**config.mk**
```make
export PLATFORM = asap7
export DESIGN_NAME = rf_write_arbiter
export DESIGN_NICKNAME = d
export VERILOG_FILES = /design/src/rtl/rf_write_arbiter.sv
export SDC_FILE = /design/constraint.sdc
export NUM_CORES = 1
export LEC_CHECK = 0
export BUFFER_PORTS_ARGS = -buffer_cell BUFx2_ASAP7_75t_R
export CORE_MARGIN = 2
export CORE_UTILIZATION = 45
export CORNER = BC
export CTS_CLUSTER_DIAMETER = 40
export DETAILED_ROUTE_END_ITERATION = 6
export PLACE_DENSITY_LB_ADDON = 0.3
export SLEW_MARGIN = 0
export SYNTH_ARGS = -nofsm -noshare
export SYNTH_HDL_FRONTEND = slang
export SYNTH_SLANG_ARGS = --single-unit
```
**constraint.sdc**
```tcl
# times in ps, capacitances in fF
create_clock -name clk -period 160 [get_ports clk]
set_input_delay 24 -clock clk [delete_from_list [all_inputs] [get_ports clk]]
set_output_delay 24 -clock clk [all_outputs]
set_load 0.5 [all_outputs]
```
**src/rtl/rf_write_arbiter.sv**
```systemverilog
// Two-requester round-robin write arbiter for a small register file, with a
// scrub sequence that zeroes every implemented entry on request.
module rf_write_arbiter #(
   parameter int NREG = 8
) (
   input  logic        clk,
   input  logic        reset_n,
   input  logic        req_a,
   input  logic        req_b,
   input  logic [3:0]  addr_a,
   input  logic [3:0]  addr_b,
   input  logic [31:0] data_a,
   input  logic [31:0] data_b,
   input  logic        init,
   output logic        gnt_a,
   output logic        gnt_b,
   output logic        err_a,
   output logic        err_b,
   output logic        busy,
   output logic        done,
   output logic        we,
   output logic [3:0]  wAddr,
   output logic [31:0] wData
);

   typedef enum logic {RUN, SCRUB} state_t;

   localparam logic [3:0] LAST_IDX = 4'(NREG - 1);

   state_t      state, state_nxt;
   logic [3:0]  scrub_cnt, scrub_cnt_nxt;
   logic        prio_a, prio_a_nxt;
   logic        gnt_a_nxt, gnt_b_nxt, err_a_nxt, err_b_nxt;
   logic        busy_nxt, done_nxt, we_nxt;
   logic [3:0]  waddr_nxt;
   logic [31:0] wdata_nxt;

   logic elig_a, elig_b, win_a, win_b, bad_a, bad_b;

   // A requester that is being granted this cycle sits out the next arbitration.
   assign elig_a = req_a & ~gnt_a;
   assign elig_b = req_b & ~gnt_b;
   assign win_a  = elig_a & (~elig_b | prio_a);
   assign win_b  = elig_b & (~elig_a | ~prio_a);
   assign bad_a  = ({1'b0, addr_a} >= 5'(NREG));
   assign bad_b  = ({1'b0, addr_b} >= 5'(NREG));

   always_ff @(posedge clk or negedge reset_n) begin
      if (!reset_n) begin
         state     <= RUN;
         scrub_cnt <= '0;
         prio_a    <= 1'b1;
         gnt_a     <= 1'b0;
         gnt_b     <= 1'b0;
         err_a     <= 1'b0;
         err_b     <= 1'b0;
         busy      <= 1'b0;
         done      <= 1'b0;
         we        <= 1'b0;
         wAddr     <= '0;
         wData     <= '0;
      end else begin
         // NOTE: non-blocking here so every register samples pre-edge values.
         state     <= state_nxt;
         scrub_cnt <= scrub_cnt_nxt;
         prio_a    <= prio_a_nxt;
         gnt_a     <= gnt_a_nxt;
         gnt_b     <= gnt_b_nxt;
         err_a     <= err_a_nxt;
         err_b     <= err_b_nxt;
         busy      <= busy_nxt;
         done      <= done_nxt;
         we        <= we_nxt;
         wAddr     <= waddr_nxt;
         wData     <= wdata_nxt;
      end
   end

   always_comb begin
      state_nxt = state;
      case (state)
         RUN:     if (init) state_nxt = SCRUB;
         SCRUB:   if (scrub_cnt == LAST_IDX) state_nxt = RUN;
         default: state_nxt = RUN;
      endcase
   end

   // Computes the next value of every registered output, so no input reaches
   // an output port without passing through a flop.
   always_comb begin
      // NOTE: every target gets a default first so no path can infer a latch.
      gnt_a_nxt     = 1'b0;
      gnt_b_nxt     = 1'b0;
      err_a_nxt     = 1'b0;
      err_b_nxt     = 1'b0;
      busy_nxt      = 1'b0;
      done_nxt      = 1'b0;
      we_nxt        = 1'b0;
      waddr_nxt     = wAddr;
      wdata_nxt     = wData;
      scrub_cnt_nxt = scrub_cnt;
      prio_a_nxt    = prio_a;
      case (state)
         RUN: begin
            if (init) begin
               busy_nxt      = 1'b1;
               we_nxt        = 1'b1;
               waddr_nxt     = '0;
               wdata_nxt     = '0;
               scrub_cnt_nxt = '0;
            end else if (win_a) begin
               gnt_a_nxt  = 1'b1;
               err_a_nxt  = bad_a;
               we_nxt     = ~bad_a;
               waddr_nxt  = addr_a;
               wdata_nxt  = data_a;
               prio_a_nxt = 1'b0;
            end else if (win_b) begin
               gnt_b_nxt  = 1'b1;
               err_b_nxt  = bad_b;
               we_nxt     = ~bad_b;
               waddr_nxt  = addr_b;
               wdata_nxt  = data_b;
               prio_a_nxt = 1'b1;
            end
         end
         SCRUB: begin
            // scrub_cnt names the entry currently on the write port.
            if (scrub_cnt == LAST_IDX) begin
               done_nxt = 1'b1;
            end else begin
               busy_nxt      = 1'b1;
               we_nxt        = 1'b1;
               scrub_cnt_nxt = scrub_cnt + 4'd1;
               waddr_nxt     = scrub_cnt + 4'd1;
               wdata_nxt     = '0;
            end
         end
         default: ;
      endcase
   end

endmodule

```
==> results of run 1 <==
where the power goes:
part,switching (mW),internal [mW]
Combinational,0.431,0.506
Clock,0.137,0.0864
Sequential,0.0439,0.454
sequential cells by signal, summed over array words and instances (netlist names):
name       cells
wData         32
scrub_cnt      4
wAddr          4
done           1
err_a          1
err_b          1
gnt_a          1
gnt_b          1
prio_a         1
state          1
we             1
Yosys cell counts, types with 2 or more instances:
master,n,share of area
BUFx2,11,0.021
NOR2x1,3,0.0069
AO221x1,2,0.0076
AO21x1,34,0.078
OAI21x1,3,0.0092
OR2x2,4,0.0092
AO22x1,4,0.014
BUFx6f,4,0.015
INVx1,51,0.058
DFFASRHQNx1,48,0.48
NAND2x1,5,0.011
OA21x2,7,0.019
AO22x2,29,0.11
AND2x2,8,0.018
OR3x1,4,0.0092
AND3x1,39,0.089
OR4x1,2,0.0053
through the flow:
step	power (mW)	util
final	1.66	0.668
after CTS	1.64	0.661
after global routing	1.72	0.668
after floorplan	1.13	-
after detailed placement	1.38	0.641
after global placement	1.36	0.641
critical path: stages (launching register included):
cell and delay [ps]:
DFFASRHQNx1 58, NAND3x2 31, BUFx6f 21, AND3x1 18
AO21x1 11, AO22x1 16
timing repair:
action,in CTS,in global routing
hold buffers,6,0
setup endpoints to repair,38,42
setup buffers,3,2
cloned,1,2
gates resized for setup,10,5
pin swaps,1,8
endpoints found under the hold margin,14,0
kinds of logic after synthesis:
family | count (synthesis) | synth area share
XOR/XNOR | 1 | 0.00420
flip-flops | 48 | 0.476
AO/OA/AOI/OAI | 85 | 0.261
AND/OR/NAND/NOR | 66 | 0.157
other | 1 | 0.00114
buffers and inverters | 68 | 0.100
final cells by class:
type / instances / area, um2
inverter: 51 / 2.27
tap: 66 / 1.92
sequential: 48 / 18.2
multi-input combinational: 152 / 16.4
tie: 48 / 2.10
clock buffer: 8 / 0.685
fill: 446 / 27.0
timing repair buffer: 159 / 12.8
path summary, 6_finish.rpt:
kind | to | slack, ps
setup reg to reg | wData[11] | -12
max in group asynchronous | wData[23] | 107
setup / recovery | wData[11] | -12
min in group asynchronous | prio_a | 9
hold reg to reg | wAddr[2] | 39
hold / removal | wData[9] | 5
layer usage:
layer / global-route usage / routed length, um / up-vias
M4: 0.0333 / 129 / 64
M5: 0.0284 / 69 / 0
M6: 0 / 0 / 0
M2: 0.162 / 420 / 1768
M7: 0 / 0 / -
M1: - / - / 1259
M3: 0.137 / 479 / 274
==> flow_summary_export.csv, run 1 <==
group,metric,value,unit
status,status,"complete, but fails checks",
status,violations,"negative setup slack",
sta,max_freq,5820,MHz
critical_path,critPathLaunch,"gnt_b",
sta,timing.final.crit_share,1.07,
worst_hold_path,hold_start,"data_b[9]",
logic_synthesis,ys_types,28,
run,drv_cap,0,
final_layout,areaGrowthSynthToFinish,42.1,%
logic_synthesis,syn_inst,269,
logic_synthesis,synthFlopType,"DFFASRHQNx1",
drt,drt_pass1_iterations,4,
place,gp_congestion,0.546,
critical_path,crit_fanout,9,
sta,relSlewSlack,0.838,
final_layout,fin_nets,542,
final_layout,diodes,0,
final_layout,layout_common_cells,"130 x BUFx2, 48 x INVx1, 48 x DFFASRHQNx1, 48 x TIEHIx1, 37 x AND3x1",
clock_tree,cts_made_buffers,5,
worst_hold_path,hold_path_class,"in -> reg",
critical_path,crit_type,"reg -> reg",
floorplanning,ios,120,
floorplanning,fp.dieH,13.2,um
critical_path,crit_required,187,ps
floorplanning,die-area,175,um2
place,post-place-cells,510,
logic_synthesis,yosysSeqAreaShare,0.476,
place,portBuffers,119,
drt,routed-via-count,3365,
critical_path,setup.worst_path.start_class,"flip-flop",
sta,layout_setup_ws,-12.0,ps
sta,drv_slew,0,
place,hpwl,864,um
final_layout,final_common_cell,"BUFx2",
drt,routed_via_density,6.33,
logic_synthesis,synth_area_per_cell,0.142,um2
drt,first_iter_violations,69,
global_routing,grt_overflow_total,0,
critical_path,reg2reg_from,"gnt_b",
clock_tree,cts_sinks,48,
floorplanning,start_util,0.470,
logic_synthesis,ys_async_sr_fraction,1.00,
sta,fin_crit,172,ps
sta,rsz0062_at_grt,"yes",
drt,routed_wl,1100,um
floorplanning,die_w,13.2,um
power_and_ir_drop,p_leak,28.4,nW
drt,drc,0,
logic_synthesis,synth_area,38.2,um2
drt,route.detailed.wl_per_inst,2.06,um
power_and_ir_drop,powerDensity,30500,mW/mm2
global_routing,grt_pass1_wl,1650,um
sta,tightest_slew,51.9,ps
drt,ant_nets,0,
final_layout,fin_area,54.3,um2
global_routing,grt_use_total,0.0734,
clock_tree,clk_path_buf_depth,2,
clock_tree,clock-root-buffer,"BUFx2",
place,placed_area,52.1,um2
clock_tree,cts_tree,"built",
global_routing,grt_pass1_vias,3078,
sta,finalSetupViolCount,40,
sta,setup-tns-final,-341,ps
power_and_ir_drop,vdd_ir_drop_max,7.76,mV
clock_tree,cts.htree.levels,2,
sta,finClkSkew,4.06,ps
clock_tree,clk_pin_slew,30,ps
place,preCtsSetupSlack,-2.75,ps
critical_path,worst_r2r_path_depth,5,
global_routing,grt_max_degree,24,
sta,holdWs,4.56,ps
sta,hold_viol,0,
logic_synthesis,synth-seq-cells,48,
floorplanning,fp.coreArea,81.3,um2
clock_tree,clk_latency,41,ps
final_layout,stdcell_count,532,
critical_path,arrival,199,ps
final_layout,drive_above_1_share,0.489,
worst_hold_path,hold_depth,3,
floorplanning,row_count,33,
logic_synthesis,ys_warn_count,1,
critical_path,critPathCaptureType,"flip-flop",
(Power assumes the default switching activity.)
==> run 2: changes to the inputs <==
REMOVE_ABC_BUFFERS = 1   (was default)
==> run 2 against run 1 <==
  * The run still ends with negative setup slack unresolved
  * Setup slack got worse by 8.7 ps
  * Combinational power shrank 1%
  * Total power shrank 0.40%
  * Global-route usage hardly changed
  * Sequential power about the same
  * Non-clock buffer count shrank 5
  * Sequential share of layout area grew 0.15 points
  * Register-to-register slack worse by 9 ps
  * Clock power increased by 3%
  * Flip-flop and latch count did not move
  * Highest routed layer unchanged
==> flow_summary_export.csv, run 2 (synthesis results as in run 1) <==
group,metric,value,unit
status,status,"complete, but fails checks",
status,violations,"negative setup slack",
final_layout,areaGrowthSynthToFinish,41.4,%
final_layout,final_common_cell,"BUFx2",
sta,relSlewSlack,0.748,
sta,hold_viol,0,
sta,finClkSkew,4.59,ps
sta,rsz0062_at_grt,"yes",
place,gp_congestion,0.538,
critical_path,setup.worst_path.start_class,"flip-flop",
power_and_ir_drop,vdd_ir_drop_max,8.37,mV
drt,routed_via_density,6.35,
power_and_ir_drop,switching_share,0.375,
final_layout,num-fill-cells,453,
clock_tree,clk_path_buf_depth,2,
clock_tree,clock-root-buffer,"BUFx2",
place,preCtsSetupSlack,-7.69,ps
floorplanning,die_w,13.2,um
critical_path,crit_required,190,ps
critical_path,crit_fanout,21,
power_and_ir_drop,p_leak,28.3,nW
global_routing,grt_use_total,0.0737,
floorplanning,fp.dieH,13.2,um
sta,finalSetupViolCount,40,
power_and_ir_drop,p_seq_frac,0.302,
power_and_ir_drop,power_frac_comb,0.559,
final_layout,largest_reg_flops,32,
run,drv_cap,0,
drt,routed-via-count,3345,
drt,drc,0,
clock_tree,cts.htree.levels,2,
power_and_ir_drop,p_clk_frac,0.139,
place,post-place-cells,507,
critical_path,crit_type,"reg -> reg",
power_and_ir_drop,p_int,1.03,mW
final_layout,diodes,0,
place,portBuffers,119,
floorplanning,fp.coreArea,81.3,um2
floorplanning,die-area,175,um2
floorplanning,ios,120,
final_layout,reg.largest.list,"wData (32), scrub_cnt (4), wAddr (4)",
global_routing,grt_pass1_wl,1670,um
drt,first_iter_violations,44,
floorplanning,start_util,0.470,
power_and_ir_drop,switchingPower,0.619,mW
drt,drt_pass1_iterations,3,
clock_tree,cts_made_buffers,5,
sta,max_freq,5530,MHz
power_and_ir_drop,powerDensity,30600,mW/mm2
global_routing,grt_pass1_vias,3088,
final_layout,drive_above_1_share,0.488,
sta,setup-tns-final,-641,ps
final_layout,layout_common_cells,"126 x BUFx2, 48 x DFFASRHQNx1, 48 x TIEHIx1, 47 x INVx1, 38 x AND3x1",
final_layout,fin_area,54.0,um2
critical_path,critPathCaptureType,"flip-flop",
global_routing,grt_max_degree,49,
clock_tree,clk_latency,42,ps
clock_tree,cts_tree,"built",
floorplanning,row_count,33,
place,placed_area,51.8,um2
final_layout,fin_nets,537,
drt,route.detailed.wl_per_inst,2.06,um
sta,drv_slew,0,
final_layout,top_register,"wData",
place,hpwl,848,um
drt,routed_wl,1090,um
worst_hold_path,hold_path_class,"in -> async",
global_routing,grt_overflow_total,0,
sta,fin_crit,181,ps
sta,tightest_slew,80.6,ps
critical_path,arrival,211,ps
final_layout,stdcell_count,527,
sta,timing.final.crit_share,1.13,
sta,layout_setup_ws,-20.7,ps
final_layout,final_util,0.665,
clock_tree,clk_pin_slew,31,ps
drt,ant_nets,0,
clock_tree,cts_sinks,48,
## run 2: cell types whose count changed in the layout (fill, tap and decap cells not counted), sizes merged
| cell | delta |
|---|---|
| BUF | -6 |
| INV | +1 |
## run 2: final cells by class
| class | count | area, um2 | area share |
|---|---|---|---|
| clock inverter | 1 | 0.0875 | 0.00162 |
| tap | 66 | 1.92 | 0.0356 |
| sequential | 48 | 18.2 | 0.337 |
| multi-input combinational | 152 | 16.4 | 0.303 |
| inverter | 51 | 2.29 | 0.0424 |
| timing repair buffer | 154 | 12.5 | 0.231 |
| clock buffer | 7 | 0.612 | 0.0113 |
| tie | 48 | 2.10 | 0.0388 |
## run 2: what timing repair did
| action | 4_1_cts | 5_1_grt |
|---|---|---|
| setup endpoints to repair | 40 | 43 |
| endpoints found under the hold margin | 49 | 0 |
| gates cloned | 1 | 1 |
| hold buffers | 3 | 0 |
| resized for setup | 12 | 8 |
| setup buffers | 5 | 2 |
| pin swaps | 4 | 5 |
## run 2: path summary, 6_finish.rpt
check                                start  slack [ps]  cells past startpoint         to
worst max-delay path                 state         -21                      6  wData[21]
worst min-delay path               reset_n         0.3                      3  wData[17]
worst max register to register       state         -21                      6  wData[21]
worst min register to register    wAddr[2]          41                      1   wAddr[2]
max in group asynchronous          reset_n         110                      3     prio_a
min in group clk                data_b[31]           3                      3  wData[31]
## run 2: per-layer routing
metal,vias up,wire length [um],GRT usage
M7,-,0,0
M6,0,0,0
M5,0,72,0.0325
M4,67,128,0.0269
M3,280,486,0.138
M2,1749,398,0.164
M1,1249,-,-
## run 2: worst max-delay path, cell delays in order, from the launching register on
cell         delay [ps]
DFFASRHQNx1          50
BUFx3                17
OR4x1                25
OR2x2                21
OAI21x1              10
BUFx6f               20
AO22x2               21
## run 2: power by group through the flow
stage / registers, mW / clock network, mW / logic [mW]
after floorplan: 0.529 / 0 / 0.522
after global placement: 0.507 / 0 / 0.851
after detailed placement: 0.508 / 0 / 0.859
after CTS: 0.497 / 0.232 / 0.906
after global routing: 0.502 / 0.245 / 0.965
final: 0.498 / 0.230 / 0.923
## run 2: through the flow
stage,power [mW],hold slack [ps]
2_1_floorplan,1.05,-1.79
3_3_place_gp,1.36,38.4
3_5_place_dp,1.37,38.8
4_1_cts,1.63,1.83
5_1_grt,1.71,0.141
6_report,1.65,0.341
==> run 3: changes to the inputs <==
ABC_AREA = 1   (was default)
CORE_UTILIZATION = 46   (was 45)
==> run 3 against run 2 <==
  * The flow still finishes with violations (negative setup slack)
  * Sequential power up 0.8%
  * Clock-buffer cell count unchanged
  * Clock power about the same
  * Sequential share of layout area down 4.6 points
  * Core utilization up 2.9 points
  * Register-to-register slack better by 11 ps
  * Combinational power up 17%
  * Final cell count up 23%
  * Area after synthesis up 12%
  * Critical path type unchanged
==> flow_summary_export.csv, run 3 <==
group,metric,value,unit
global_routing,grt_overflow_total,0,
global_routing,gr-usage-m2,0.141,
final_layout,diodes,0,
critical_path,cp.depth,7,
critical_path,arrival,196,ps
clock_tree,cts_sinks,48,
drt,ant_nets,0,
sta,timing.final.crit_share,1.06,
power_and_ir_drop,p_int,1.03,mW
drt,drt_pass1_iterations,4,
global_routing,grt_pass1_wl,1730,um
logic_synthesis,synth-seq-cells,48,
sta,rsz0062_at_grt,"yes",
clock_tree,cts_tree,"built",
floorplanning,die-area,186,um2
critical_path,crit_fanout,8,
place,hpwl,829,um
power_and_ir_drop,total_power,1.81,mW
logic_synthesis,synth_most_common_cell,"INVx1",
critical_path,crit_required,186,ps
final_layout,largest_reg_flops,32,
global_routing,grt_max_degree,26,
status,status,"complete, but fails checks",
final_layout,areaGrowthSynthToFinish,46.1,%
floorplanning,start_util,0.474,
sta,relSlewSlack,0.845,
critical_path,crit_slowest_cell,"DFFASRHQNx1",
logic_synthesis,ys_async_sr_fraction,1.00,
power_and_ir_drop,switchingPower,0.774,mW
sta,layout_setup_ws,-9.84,ps
power_and_ir_drop,p_clk_frac,0.127,
logic_synthesis,ys_warn_count,1,
final_layout,reg.largest.list,"wData (32), scrub_cnt (4), wAddr (4)",
status,violations,"negative setup slack",
global_routing,grt_pass1_vias,3543,
power_and_ir_drop,vdd_ir_drop_max,10.1,mV
sta,hold_viol,0,
sta,drv_slew,0,
logic_synthesis,yosysTopAreaCellShare,0.425,
floorplanning,fp.dieH,13.7,um
logic_synthesis,yosysSeqAreaShare,0.425,
global_routing,grt_util_m4,0.0463,
critical_path,crit_type,"reg -> reg",
critical_path,setup.worst_path.start_class,"flip-flop",
drt,first_iter_violations,45,
final_layout,fin_nets,653,
clock_tree,cts_made_buffers,5,
final_layout,final_common_cell,"BUFx2",
worst_hold_path,hold_depth,4,
final_layout,final_util,0.693,
critical_path,worst_r2r_path_depth,7,
run,drv_cap,0,
logic_synthesis,synth_top_cell_by_area,"DFFASRHQNx1",
critical_path,critPathBufInv,2,
final_layout,layout_common_cells,"161 x BUFx2, 88 x INVx1, 48 x NOR2x1, 48 x DFFASRHQNx1, 48 x TIEHIx1",
logic_synthesis,ys_types,24,
sta,finalSetupViolCount,37,
sta,fin_crit,170,ps
power_and_ir_drop,p_seq_frac,0.278,
drt,drc,0,
floorplanning,die_w,13.7,um
sta,tightest_slew,49.7,ps
global_routing,grt-busiest-layer,"M3",
worst_hold_path,hold_path_class,"in -> reg",
clock_tree,clk_pin_slew,31,ps
logic_synthesis,synth_area_leaders,"DFFASRHQNx1 42%, NOR2x1 10%, OAI21x1 9.5%",
critical_path,rrSetupSlack,-10,ps
power_and_ir_drop,switching_share,0.428,
final_layout,top_register,"wData",
critical_path,max_stage_delay,54,ps
drt,routed-via-count,3490,
clock_tree,cts.htree.levels,2,
floorplanning,fp.coreArea,90.3,um2
floorplanning,row_count,35,
floorplanning,ios,120,
critical_path,crit_top_cell,"NAND2x2",
critical_path,critPathCaptureType,"flip-flop",
drt,routed_wl,1100,um
sta,holdWs,2.16,ps
logic_synthesis,synth_area_per_cell,0.125,um2
place,preCtsSetupSlack,-9.36,ps
sta,finClkSkew,3.68,ps
logic_synthesis,synthFlopType,"DFFASRHQNx1",
final_layout,num-fill-cells,507,
logic_synthesis,syn_inst,342,
place,gp_congestion,0.546,
power_and_ir_drop,p_leak,33.1,nW
final_layout,drive_above_1_share,0.398,
power_and_ir_drop,power_frac_comb,0.595,
clock_tree,clk_latency,40,ps
drt,route.detailed.wl_per_inst,1.70,um
sta,max_freq,5890,MHz
clock_tree,clk_path_buf_depth,2,
power_and_ir_drop,powerDensity,28900,mW/mm2
global_routing,grt_use_total,0.0722,
clock_tree,clock-root-buffer,"BUFx2",
global_routing,gr-usage-m3,0.145,
critical_path,critPathTopFamily,"flip-flops",
logic_synthesis,synth_commonest_cells,"89 x INVx1, 49 x NOR2x1, 48 x DFFASRHQNx1",
logic_synthesis,synth_area,42.9,um2
place,portBuffers,119,
critical_path,path_cells,"NAND2x2 -> BUFx6f -> NAND3x2 -> NAND2x2 -> BUFx6f -> NAND2x2 -> OAI21x1",
drt,routed_via_density,5.40,
run 3: cell count changes after synthesis, moves of 6 or more:
cell,before,now
NAND2x1,5,35
AOI21x1,0,11
OA21x2,7,0
OAI21x1,3,35
BUFx2,11,5
AND3x1,39,1
NAND2x2,0,12
NOR2x1,3,49
AO22x2,29,0
INVx1,51,89
run 3: timing repair:
action | in CTS | in global routing
setup endpoints to repair | 39 | 42
setup buffers | 4 | 1
cloned | 5 | 0
pin swaps | 9 | 14
hold buffers | 38 | 0
endpoints found under the hold margin | 46 | 0
gates resized for setup | 24 | 6
run 3: per-stage QoR:
step                      TNS (ps)  cells  instance area (um2)
after floorplan              -4857    376                 43.5
final                         -253    646                 62.6
after CTS                     -189    645                 62.1
after global placement        -194    591                 57.0
after global routing          -513    646                 62.6
after detailed placement      -252    591                 57.0
run 3: cells by family after synthesis:
logic type             after synthesis  synth area share
AND/OR/NAND/NOR                    108             0.249
buffers and inverters              104             0.127
AO/OA/AOI/OAI                       81             0.198
flip-flops                          48             0.425
other                                1           0.00102
run 3: area by class of cell:
type / count / area [um2] / area share
flip-flops and latches: 48 / 18.2 / 0.291
clock buffers: 7 / 0.671 / 0.0107
tie cells: 48 / 2.10 / 0.0335
multi-input cells: 189 / 19.4 / 0.311
well taps: 70 / 2.04 / 0.0326
repair buffers: 193 / 16.1 / 0.257
inverters: 91 / 4.05 / 0.0647
run 3: worst paths after layout:
kind	from	to
max	gnt_a	wData[17]
min	data_b[21]	wData[21]
max reg2reg	gnt_a	wData[17]
min reg2reg	scrub_cnt[2]	scrub_cnt[2]
max in group asynchronous	reset_n	wData[2]
min in group asynchronous	reset_n	prio_a
run 3: worst reg2reg max path, stage delays in order, from the launching register on:
cell and delay, ps:
DFFASRHQNx1 54, NAND2x2 18, BUFx6f 16, NAND3x2 8, NAND2x2 19, BUFx6f 25
NAND2x2 11, OAI21x1 6
run 3: power by group through the flow:
stage               Combinational (mW)  Sequential, mW  Clock [mW]
finish                            1.08           0.502       0.229
CTS                               1.06           0.502       0.236
floorplan                        0.640           0.516           0
global placement                 0.944           0.511           0
global route                      1.13           0.507       0.243
detailed placement               0.954           0.513           0
run 3: routing by layer:
metal	routed length, um	share of wire	vias up
M1	-	-	1424
M2	379	0.35	1798
M3	505	0.46	213
M4	152	0.14	55
M5	57	0.052	0
M6	0	0	0
M7	0	0	-
